--- src/rtl/axa_undo_stack_pkg.sv ---
// Shared AXA definitions used by the undo buffer and the pipeline around it.
//   WORD       : width of one AXA word
//   UNDO_DEPTH : default undo history depth
//   op_e       : opcode encoding; op_pushes() marks opcodes that push undo history
//   il_type_e  : instruction-layout class
//   SIG_*      : error bit positions in the pipeline's sticky signal word
package axa_undo_stack_pkg;

  localparam int WORD       = 16;
  localparam int UNDO_DEPTH = 16;

  typedef enum logic [3:0] {
    OP_NOP  = 4'h0,
    OP_ADD  = 4'h1,
    OP_SUB  = 4'h2,
    OP_XOR  = 4'h3,
    OP_LD   = 4'h4,
    OP_ST   = 4'h5,
    OP_JMP  = 4'h6,
    OP_LAND = 4'h7,
    OP_UND  = 4'h8,
    OP_COM  = 4'h9
  } op_e;

  // Bit 3 of the opcode is reserved for "does not push"; below that, anything
  // that overwrites a register or jumps must save the old value.
  localparam int OP_PUSHES = 3;

  typedef enum logic [1:0] {
    IL_RR  = 2'd0,
    IL_RI  = 2'd1,
    IL_UND = 2'd2,
    IL_SYS = 2'd3
  } il_type_e;

  localparam int SIG_OVF = 0;
  localparam int SIG_UNF = 1;
  localparam int SIG_PKE = 2;

  function automatic logic op_pushes(input op_e op);
    logic [3:0] raw;
    raw = op;
    return (raw[OP_PUSHES] == 1'b0) && (op != OP_NOP);
  endfunction

endpackage

--- src/rtl/axa_undo_mem.sv ---
// Undo storage: DEPTH x WIDTH array, one synchronous write port and two
// combinational read ports (top of stack and peek). Not reset, so it can be
// mapped onto a RAM later.
//   we/waddr/wdata : write port
//   raddr_top/rdata_top : read port for the top entry
//   raddr_pk/rdata_pk   : read port for indexed peeks
module axa_undo_mem import axa_undo_stack_pkg::*; #(
  parameter int WIDTH = WORD,
  parameter int DEPTH = UNDO_DEPTH,
  parameter int PTRW  = $clog2(DEPTH)
) (
  input  logic             clk,
  input  logic             we,
  input  logic [PTRW-1:0]  waddr,
  input  logic [WIDTH-1:0] wdata,
  input  logic [PTRW-1:0]  raddr_top,
  output logic [WIDTH-1:0] rdata_top,
  input  logic [PTRW-1:0]  raddr_pk,
  output logic [WIDTH-1:0] rdata_pk
);

  logic [WIDTH-1:0] mem_q [DEPTH];

  always_ff @(posedge clk) begin
    if (we) mem_q[waddr] <= wdata;
  end

  assign rdata_top = mem_q[raddr_top];
  assign rdata_pk  = mem_q[raddr_pk];

endmodule

--- src/rtl/axa_undo_stack.sv ---
// Undo stack for the reversible AXA pipeline. Circular history with
// occupancy tracking, overflow policy, underflow detection and registered
// indexed peeks relative to the top of stack.
//   clk, reset (async, active low)
//   push/push_data, pop, commit      : stack operations
//   top_data                         : combinational top entry (0 when empty)
//   peek_req/peek_idx -> peek_data/peek_valid/peek_err (one cycle later)
//   count/empty/full                 : occupancy
//   overflow/underflow               : single-cycle error pulses
module axa_undo_stack import axa_undo_stack_pkg::*; #(
  parameter int WIDTH     = WORD,
  parameter int DEPTH     = UNDO_DEPTH,
  parameter int PTRW      = $clog2(DEPTH),
  parameter bit OVERWRITE = 1'b1
) (
  input  logic             clk,
  input  logic             reset,
  input  logic             push,
  input  logic [WIDTH-1:0] push_data,
  input  logic             pop,
  output logic [WIDTH-1:0] top_data,
  input  logic             peek_req,
  input  logic [PTRW-1:0]  peek_idx,
  output logic [WIDTH-1:0] peek_data,
  output logic             peek_valid,
  output logic             peek_err,
  input  logic             commit,
  output logic [PTRW:0]    count,
  output logic             empty,
  output logic             full,
  output logic             overflow,
  output logic             underflow
);

  localparam logic [PTRW:0]   CNT_MAX = (PTRW+1)'(DEPTH);
  localparam logic [PTRW-1:0] ONE     = PTRW'(1);

  logic [PTRW-1:0]  sp_q, sp_d;
  logic [PTRW:0]    cnt_q, cnt_d;
  logic             ovf_q, ovf_d, unf_q, unf_d;
  logic [WIDTH-1:0] pk_data_q;
  logic             pk_vld_q, pk_err_q, pk_err;
  logic             we;
  logic [PTRW-1:0]  waddr, top_addr, pk_addr;
  logic [WIDTH-1:0] rd_top, rd_pk;

  assign empty    = (cnt_q == '0);
  assign full     = (cnt_q == CNT_MAX);
  assign top_addr = sp_q - ONE;
  assign pk_addr  = sp_q - ONE - peek_idx;
  assign pk_err   = ({1'b0, peek_idx} >= cnt_q);

  axa_undo_mem #(.WIDTH(WIDTH), .DEPTH(DEPTH), .PTRW(PTRW)) u_mem (
    .clk       (clk),
    .we        (we),
    .waddr     (waddr),
    .wdata     (push_data),
    .raddr_top (top_addr),
    .rdata_top (rd_top),
    .raddr_pk  (pk_addr),
    .rdata_pk  (rd_pk)
  );

  // Commit wins over everything; a push alongside it lands on the fresh
  // empty stack. push+pop on a non-empty stack is an in-place top replace.
  always_comb begin
    sp_d  = sp_q;
    cnt_d = cnt_q;
    we    = 1'b0;
    waddr = sp_q;
    ovf_d = 1'b0;
    unf_d = 1'b0;
    if (commit) begin
      cnt_d = '0;
      if (push) begin
        we    = 1'b1;
        sp_d  = sp_q + ONE;
        cnt_d = (PTRW+1)'(1);
      end
    end else if (push && pop) begin
      we = 1'b1;
      if (!empty) begin
        waddr = top_addr;
      end else begin
        unf_d = 1'b1;
        sp_d  = sp_q + ONE;
        cnt_d = (PTRW+1)'(1);
      end
    end else if (push) begin
      if (!full) begin
        we    = 1'b1;
        sp_d  = sp_q + ONE;
        cnt_d = cnt_q + 1'b1;
      end else begin
        ovf_d = 1'b1;
        if (OVERWRITE) begin
          we   = 1'b1;
          sp_d = sp_q + ONE;
        end
      end
    end else if (pop) begin
      if (!empty) begin
        sp_d  = sp_q - ONE;
        cnt_d = cnt_q - 1'b1;
      end else begin
        unf_d = 1'b1;
      end
    end
  end

  always_ff @(posedge clk or negedge reset) begin
    if (!reset) begin
      sp_q      <= '0;
      cnt_q     <= '0;
      ovf_q     <= 1'b0;
      unf_q     <= 1'b0;
      pk_data_q <= '0;
      pk_vld_q  <= 1'b0;
      pk_err_q  <= 1'b0;
    end else begin
      sp_q     <= sp_d;
      cnt_q    <= cnt_d;
      ovf_q    <= ovf_d;
      unf_q    <= unf_d;
      pk_vld_q <= peek_req;
      pk_err_q <= peek_req && pk_err;
      // Peek reads pre-edge sp, so it never sees this cycle's push/pop.
      if (peek_req) pk_data_q <= pk_err ? '0 : rd_pk;
    end
  end

  assign top_data   = empty ? '0 : rd_top;
  assign count      = cnt_q;
  assign overflow   = ovf_q;
  assign underflow  = unf_q;
  assign peek_data  = pk_data_q;
  assign peek_valid = pk_vld_q;
  assign peek_err   = pk_err_q;

endmodule

--- config.mk ---
export PLATFORM = asap7
export DESIGN_NAME = axa_undo_stack
export DESIGN_NICKNAME = d
export VERILOG_FILES = /design/src/rtl/axa_undo_stack_pkg.sv /design/src/rtl/axa_undo_mem.sv /design/src/rtl/axa_undo_stack.sv
export SDC_FILE = /design/constraint.sdc
export NUM_CORES = 1
export LEC_CHECK = 0
export ABC_AREA = 1
export BUFFER_PORTS_ARGS = -buffer_cell BUFx2_ASAP7_75t_R
export CORE_MARGIN = 1.2
export CORE_UTILIZATION = 60
export CORNER = TC
export DETAILED_ROUTE_END_ITERATION = 12
export GPL_ROUTABILITY_DRIVEN = 0
export PLACE_DENSITY = 0.79
export SLEW_MARGIN = 20
export SYNTH_ARGS = -nofsm -noshare
export SYNTH_HDL_FRONTEND = slang
export SYNTH_SLANG_ARGS = --single-unit
export TNS_END_PERCENT = 5
--- constraint.sdc ---
# times in ps, capacitances in fF
create_clock -name clk -period 1240 [get_ports clk]
set_input_delay 186 -clock clk [delete_from_list [all_inputs] [get_ports clk]]
set_output_delay 186 -clock clk [all_outputs]
set_load 3 [all_outputs]
==> metrics.txt, run 1 <==
status finished, final reports clean; Initial Util 60.95%; HP Class flip-flop to flip-flop; DRC viols 0; Seq/Total Area, Yosys 24.12%; CTS tree built; RSZ-0062 raised after global routing false; H-tree Lvls 1; vias in the first global route 19923; top cells by area, synth DFFHQNx1 21%, NOR3x2 18%, AOI21x1 14%; WL final 8179 um; Sw Pwr 1.492 mW; die height 26.73 um; worst-case clock buffer depth 3; overall fraction of global-route tracks in use 13.85%; Final Slew Violations 0; synthesis warning total 1; wire per inst 3.155 um; Max IR drop VDD 6501 uV; Final Skew 10.73 ps; min Tclk post-route 846.8 ps; vias per cell 8.586; Clock Power Share 8.2%; Skew-Pair Late Insertion Delay 93 ps; Die Wd 26.73 um; Worst-Margin Slew 264.5 ps; most frequent cells in the layout 429 x AOI21x1, 294 x INVx1, 256 x DFFHQNx1; grt M2 use 32.35%; worst path required time 1325 ps; Final #Nets 2432; Crit. End Element flip-flop; Setup TNS 0 ps; Crit Path Max Fanout 42; leakage dissipation 237.9 nW; unique cell type count in the Yosys netlist 39; max-cap viol count 0; Post-Syn Area 355.1 um2; row count 89; Via Count 22254; DP Wirelength 4870 um; WS Path Type flip-flop to flip-flop; most common library cell in the layout ignoring fill and taps AOI21x1; final setup fails 0; mean post-synth cell area 0.1434 um2; antenna-violating nets left 0; P&R area growth vs syn -0.4435%; worst reg2reg setup slack 393 ps; max incr delay on CP 121 ps; full die area 714.4 um2; leading area contributor after synthesis DFFHQNx1; final hold slack 65.92 ps; GR peak layer M2; Data arrival, critical path 932 ps; GR Layer Usage M4 3.114%; final core occ 60.68%; #FFs+latches synth 285; startpoint types flip-flop; WL M3 4141 um; global-route wire length before repair 12220 um; critical path, cell by cell NAND2x2 > XOR2x2 > INVx3 > NAND2x1 > OAI21x1 > NAND2x2 > INVx3 > BUFx3 > AOI21x1 > NOR2x2; fmax 1181 MHz; Clock transition at path regs 19 ps; Sink Count 285; top cell type's share of synthesized area 21.02%; clock buffer count from CTS 18; Final Hold Fails 0; cts repair resizes 0; slowest stage cell, crit path DFFASRHQNx1; Max-Slew Margin vs Limit 17.35%; Int Power 1.222 mW; M3 Resource Use GR 29.22%; pin count of the biggest net entering global routing 67; global route total overflow 0; hold_buf cts 0; switch share 54.96%; First-pass DRT Iterations 5; fraction of layout cells with a size suffix above 1 26.64%; Placeable Area 582.6 um2; M2 Wirelength 2783 um; pwr dens 7677 mW/mm2; Top Ports 69; Comb pwr share 70.7%; Final Cycle Share 68.29%; Initial DRC Count 350; WL M4 1034 um; post-synthesis cell count 2476; Setup Buffers After CTS 0; Flop pwr share 21.1%; PortBufs 68; Ant. Diodes 0; Root Driver BUFx8
power groups by stage:
stage / combinational, mW / sequential [mW] / clock [mW]
after floorplan: 1.69 / 0.573 / 0
after global placement: 1.85 / 0.581 / 0
after detailed placement: 1.87 / 0.583 / 0
after CTS: 1.88 / 0.573 / 0.224
after global routing: 1.99 / 0.578 / 0.231
final: 1.92 / 0.572 / 0.224
metal layers:
layer  up-vias  share of wire (%)
M3        1538                 51
M2       12822                 34
M5           2                2.7
M1        7764                  -
M7           -                  0
M6           0              0.024
M4         128                 13
cell usage after synthesis, drive strengths merged:
cell       count
OA21          75
MAJ            1
OR3            5
NOR3         257
NAND2        224
INV          308
AO22         129
OAI21        190
XNOR2          1
AND2           5
BUF          239
AND4           1
TIEHI          1
DFFASRHQN     29
OA211          1
NAND3          3
AO21          16
AOI211         1
AOI21        429
XOR2          12
NOR2         286
OA22           1
DFFHQN       256
AND3           3
FA             3
metrics by stage:
step	area [um2]	instances	total power, mW	setup slack (ps)
4_1_cts	349.9	2582	2.673	415.4
5_1_grt	353.6	2592	2.797	381.2
2_1_floorplan	356.4	2504	2.260	736.5
3_3_place_gp	341.8	2549	2.428	439.0
3_5_place_dp	342.4	2551	2.457	425.4
6_report	353.6	2592	2.714	393.2
worst max-delay path, delay by kind of cell (launching register included):
family / cells / cell delay (ps)
AO/OA/AOI/OAI: 2 / 72
flip-flops: 1 / 121
buffers and inverters: 3 / 289
AND/OR/NAND/NOR: 4 / 209
XOR/XNOR: 1 / 104
kinds of logic after synthesis:
logic type      count (synthesis)  share of synthesized area, %
xor+xnor                       13                        0.5871
compound gates                842                         27.77
other cells                     1                       0.01232
fa+ha+maj                       4                        0.2094
buf+inv                       547                         11.87
flops                         285                         24.12
simple gates                  784                         35.44
sequential cells by signal (all words and copies together) (netlist names):
| signal | flops |
|---|---|
| u_mem.mem_q | 256 |
| sp_q | 4 |
| count | 5 |
| underflow | 1 |
| peek_data | 16 |
| overflow | 1 |
| peek_valid | 1 |
| peek_err | 1 |
final timing paths:
check | from | to | cells after the start
max | sp_q[0]$_DFFE_PN0P_ | u_mem.mem_q[7][11]$_DFFE_PP_ | 10
min | u_mem.mem_q[9][7]$_DFFE_PP_ | u_mem.mem_q[9][7]$_DFFE_PP_ | 3
max reg2reg | sp_q[0]$_DFFE_PN0P_ | u_mem.mem_q[7][11]$_DFFE_PP_ | 10
min reg2reg | u_mem.mem_q[9][7]$_DFFE_PP_ | u_mem.mem_q[9][7]$_DFFE_PP_ | 3
max in group asynchronous | reset | peek_data[14]$_DFFE_PN0P_ | 1
min in group asynchronous | reset | count[0]$_DFFE_PN0P_ | 1
area by class of cell:
class / instances / area [um2]
sequential: 285 / 85.64
inverter: 308 / 13.87
fill: 2717 / 229.1
tie: 29 / 1.268
clock buffer: 28 / 7.115
clock inverter: 3 / 0.4666
tap: 178 / 5.190
multi-input combinational: 1643 / 227.3
timing repair buffer: 118 / 12.71
(Power assumes the default switching activity.)
==> inputs of run 2 (changes only) <==
==> constraint.sdc (replaced) <==
# times in ps, capacitances in fF
create_clock -name clk -period 835 [get_ports clk]
set_input_delay 125.25 -clock clk [delete_from_list [all_inputs] [get_ports clk]]
set_output_delay 125.25 -clock clk [all_outputs]
set_load 3 [all_outputs]
==> run 2 against run 1 <==
Hold slack worse by 26 ps. Sequential cell count is the same. Clock-buffer cell count decreased by 1. Wire length down 0.81%. Power up 49%. Non-clock buffer count down 1. Largest power group unchanged.
==> metrics.txt, run 2 (synthesis results as in run 1) <==
max FFs per register 256 (unchanged); Min-Delay Path Depth 1 (-2); Initial DRC Count 271 (-23%); grt M2 use 31.50% (-0.85 points); CTS tree built; die height 26.73 um (unchanged); Inst Count DP 2554 (+0.12%); fill cell count 2794 (+2.8%); Final #Nets 2432 (unchanged); wire per inst 3.129 um (-0.85%); Initial Util 60.95% (unchanged); Ant. Diodes 0 (unchanged); fraction of layout cells with a size suffix above 1 26.67% (+0.030 points); Largest Register u_mem.mem_q; antenna-violating nets left 0 (unchanged); cts repair resizes 0 (unchanged); Max IR drop VDD 10310 uV (+59%); Final Cycle Share 84.98%; pin count of the biggest net entering global routing 66 (-1.5%); startpoint types flip-flop; Root Driver BUFx8; Crit Path Max Fanout 41 (-2.4%); WS Path Type flip-flop to primary output; vias per cell 8.553 (-0.38%); r2r endpoint u_mem.mem_q[10][2]$_DFFE_PP_; First-pass DRT Iterations 4 (-1); DP Wirelength 4791 um (-1.6%); hold_sp peek_req; worst reg2reg setup slack 210 ps (-183 ps); worst-case clock buffer depth 3 (unchanged); clock buffer count from CTS 19 (+1); Sink Count 285 (unchanged); Data arrival, critical path 584 ps (-347 ps); RR Startpoint count[2]$_DFFE_PN0P_; R2R depth 10 (unchanged); H-tree Lvls 1 (unchanged); PortBufs 68 (unchanged); most frequent cells in the layout 429 x AOI21x1, 294 x INVx1, 256 x DFFHQNx1; full die area 714.4 um2 (unchanged); Final Slew Violations 0 (unchanged); vias in the first global route 20202 (+1.4%); global-route wire length before repair 12050 um (-1.4%); Setup TNS 0 ps (unchanged); M3 Resource Use GR 28.39% (-0.83 points); GR Layer Usage M4 3.287% (+0.17 points); P&R area growth vs syn -0.2382%; fmax 1409 MHz; final setup fails 0 (unchanged); Via Count 22179 (-0.34%); Final Hold Fails 0 (unchanged); Worst-Margin Slew 247.4 ps (-17.09 ps); Max-Slew Margin vs Limit 22.70% (+5.3 points); Skew-Pair Late Insertion Delay 90 ps (-3 ps); WHS Endpoint peek_valid$_DFF_PN0_; max-cap viol count 0 (unchanged); GR peak layer M2; RSZ-0062 raised after global routing false; HP Class input port to flip-flop; Top Ports 69 (unchanged); global route total overflow 0 (unchanged); worst path required time 710 ps (-615 ps); overall fraction of global-route tracks in use 13.66% (-0.20 points); Placeable Area 582.6 um2 (unchanged); most common library cell in the layout ignoring fill and taps AOI21x1; status finished, final reports clean; final core occ 60.81% (+0.13 points); DRC viols 0 (unchanged); Post-Layout Cell Count 2593 (+0.039%); Final Skew 9.220 ps (-1.511 ps); row count 89 (unchanged); Die Wd 26.73 um (unchanged); min Tclk post-route 709.6 ps; Crit. End Element primary output; WL final 8113 um (-0.81%); Setup Buffers After CTS 0 (unchanged); leakage dissipation 238.6 nW (+0.27%); hold_buf cts 0 (unchanged); Clock transition at path regs 17 ps (-2 ps); pwr dens 11420 mW/mm2 (+49%)
run 2: layer usage:
| metal | wire length, um | up-vias |
|---|---|---|
| M7 | 0 | - |
| M6 | 2 | 0 |
| M5 | 282 | 4 |
| M4 | 1074 | 162 |
| M3 | 4023 | 1678 |
| M2 | 2731 | 12567 |
| M1 | - | 7768 |
run 2: critical path, stage by stage, from the launching register on:
cell	delay [ps]
DFFASRHQNx1	121
INVx1	67
NOR2x1	94
BUFx6f	64
AO22x1	36
OA21x2	26
OAI21x1	14
AOI21x1	24
BUFx2	39
run 2: cell type report:
class | instances | area, um2 | share of cell area [%]
clock inverter | 6 | 1.006 | 0.2840
timing repair buffer | 117 | 12.86 | 3.630
clock buffer | 27 | 7.159 | 2.021
sequential | 285 | 85.64 | 24.17
multi-input combinational | 1643 | 227.3 | 64.16
tap | 178 | 5.190 | 1.465
inverter | 308 | 13.87 | 3.914
tie | 29 | 1.268 | 0.3580
run 2: worst max-delay path by stage:
| stage | startpoint | end | slack, ps |
|---|---|---|---|
| 2_1_floorplan | sp_q[0]$_DFFE_PN0P_ | peek_data[12]$_DFFE_PN0P_ | 386 |
| 4_1_cts | sp_q[0]$_DFFE_PN0P_ | top_data[0] | 130 |
| 3_3_place_gp | push | u_mem.mem_q[2][8]$_DFFE_PP_ | 223 |
| 5_1_grt | sp_q[0]$_DFFE_PN0P_ | top_data[0] | 107 |
| 3_5_place_dp | push | u_mem.mem_q[2][14]$_DFFE_PP_ | 218 |
| 6_report | sp_q[0]$_DFFE_PN0P_ | top_data[12] | 125 |
run 2: where the power goes:
group	internal [mW]	switching [mW]	leakage, nW
Combinational	0.861	1.99	164
Sequential	0.776	0.0729	63.2
Clock	0.184	0.160	11.8
Total	1.82	2.23	239
run 2: metrics by stage:
stage	power [mW]	cell area, um2	setup WS [ps]	hold slack (ps)
floorplan	3.357	356.4	385.6	62.65
global placement	3.615	343.0	223.4	63.97
detailed placement	3.662	343.6	217.7	65.42
CTS	3.995	351.8	130.3	35.26
global route	4.174	354.3	106.9	35.06
finish	4.047	354.3	125.4	39.79
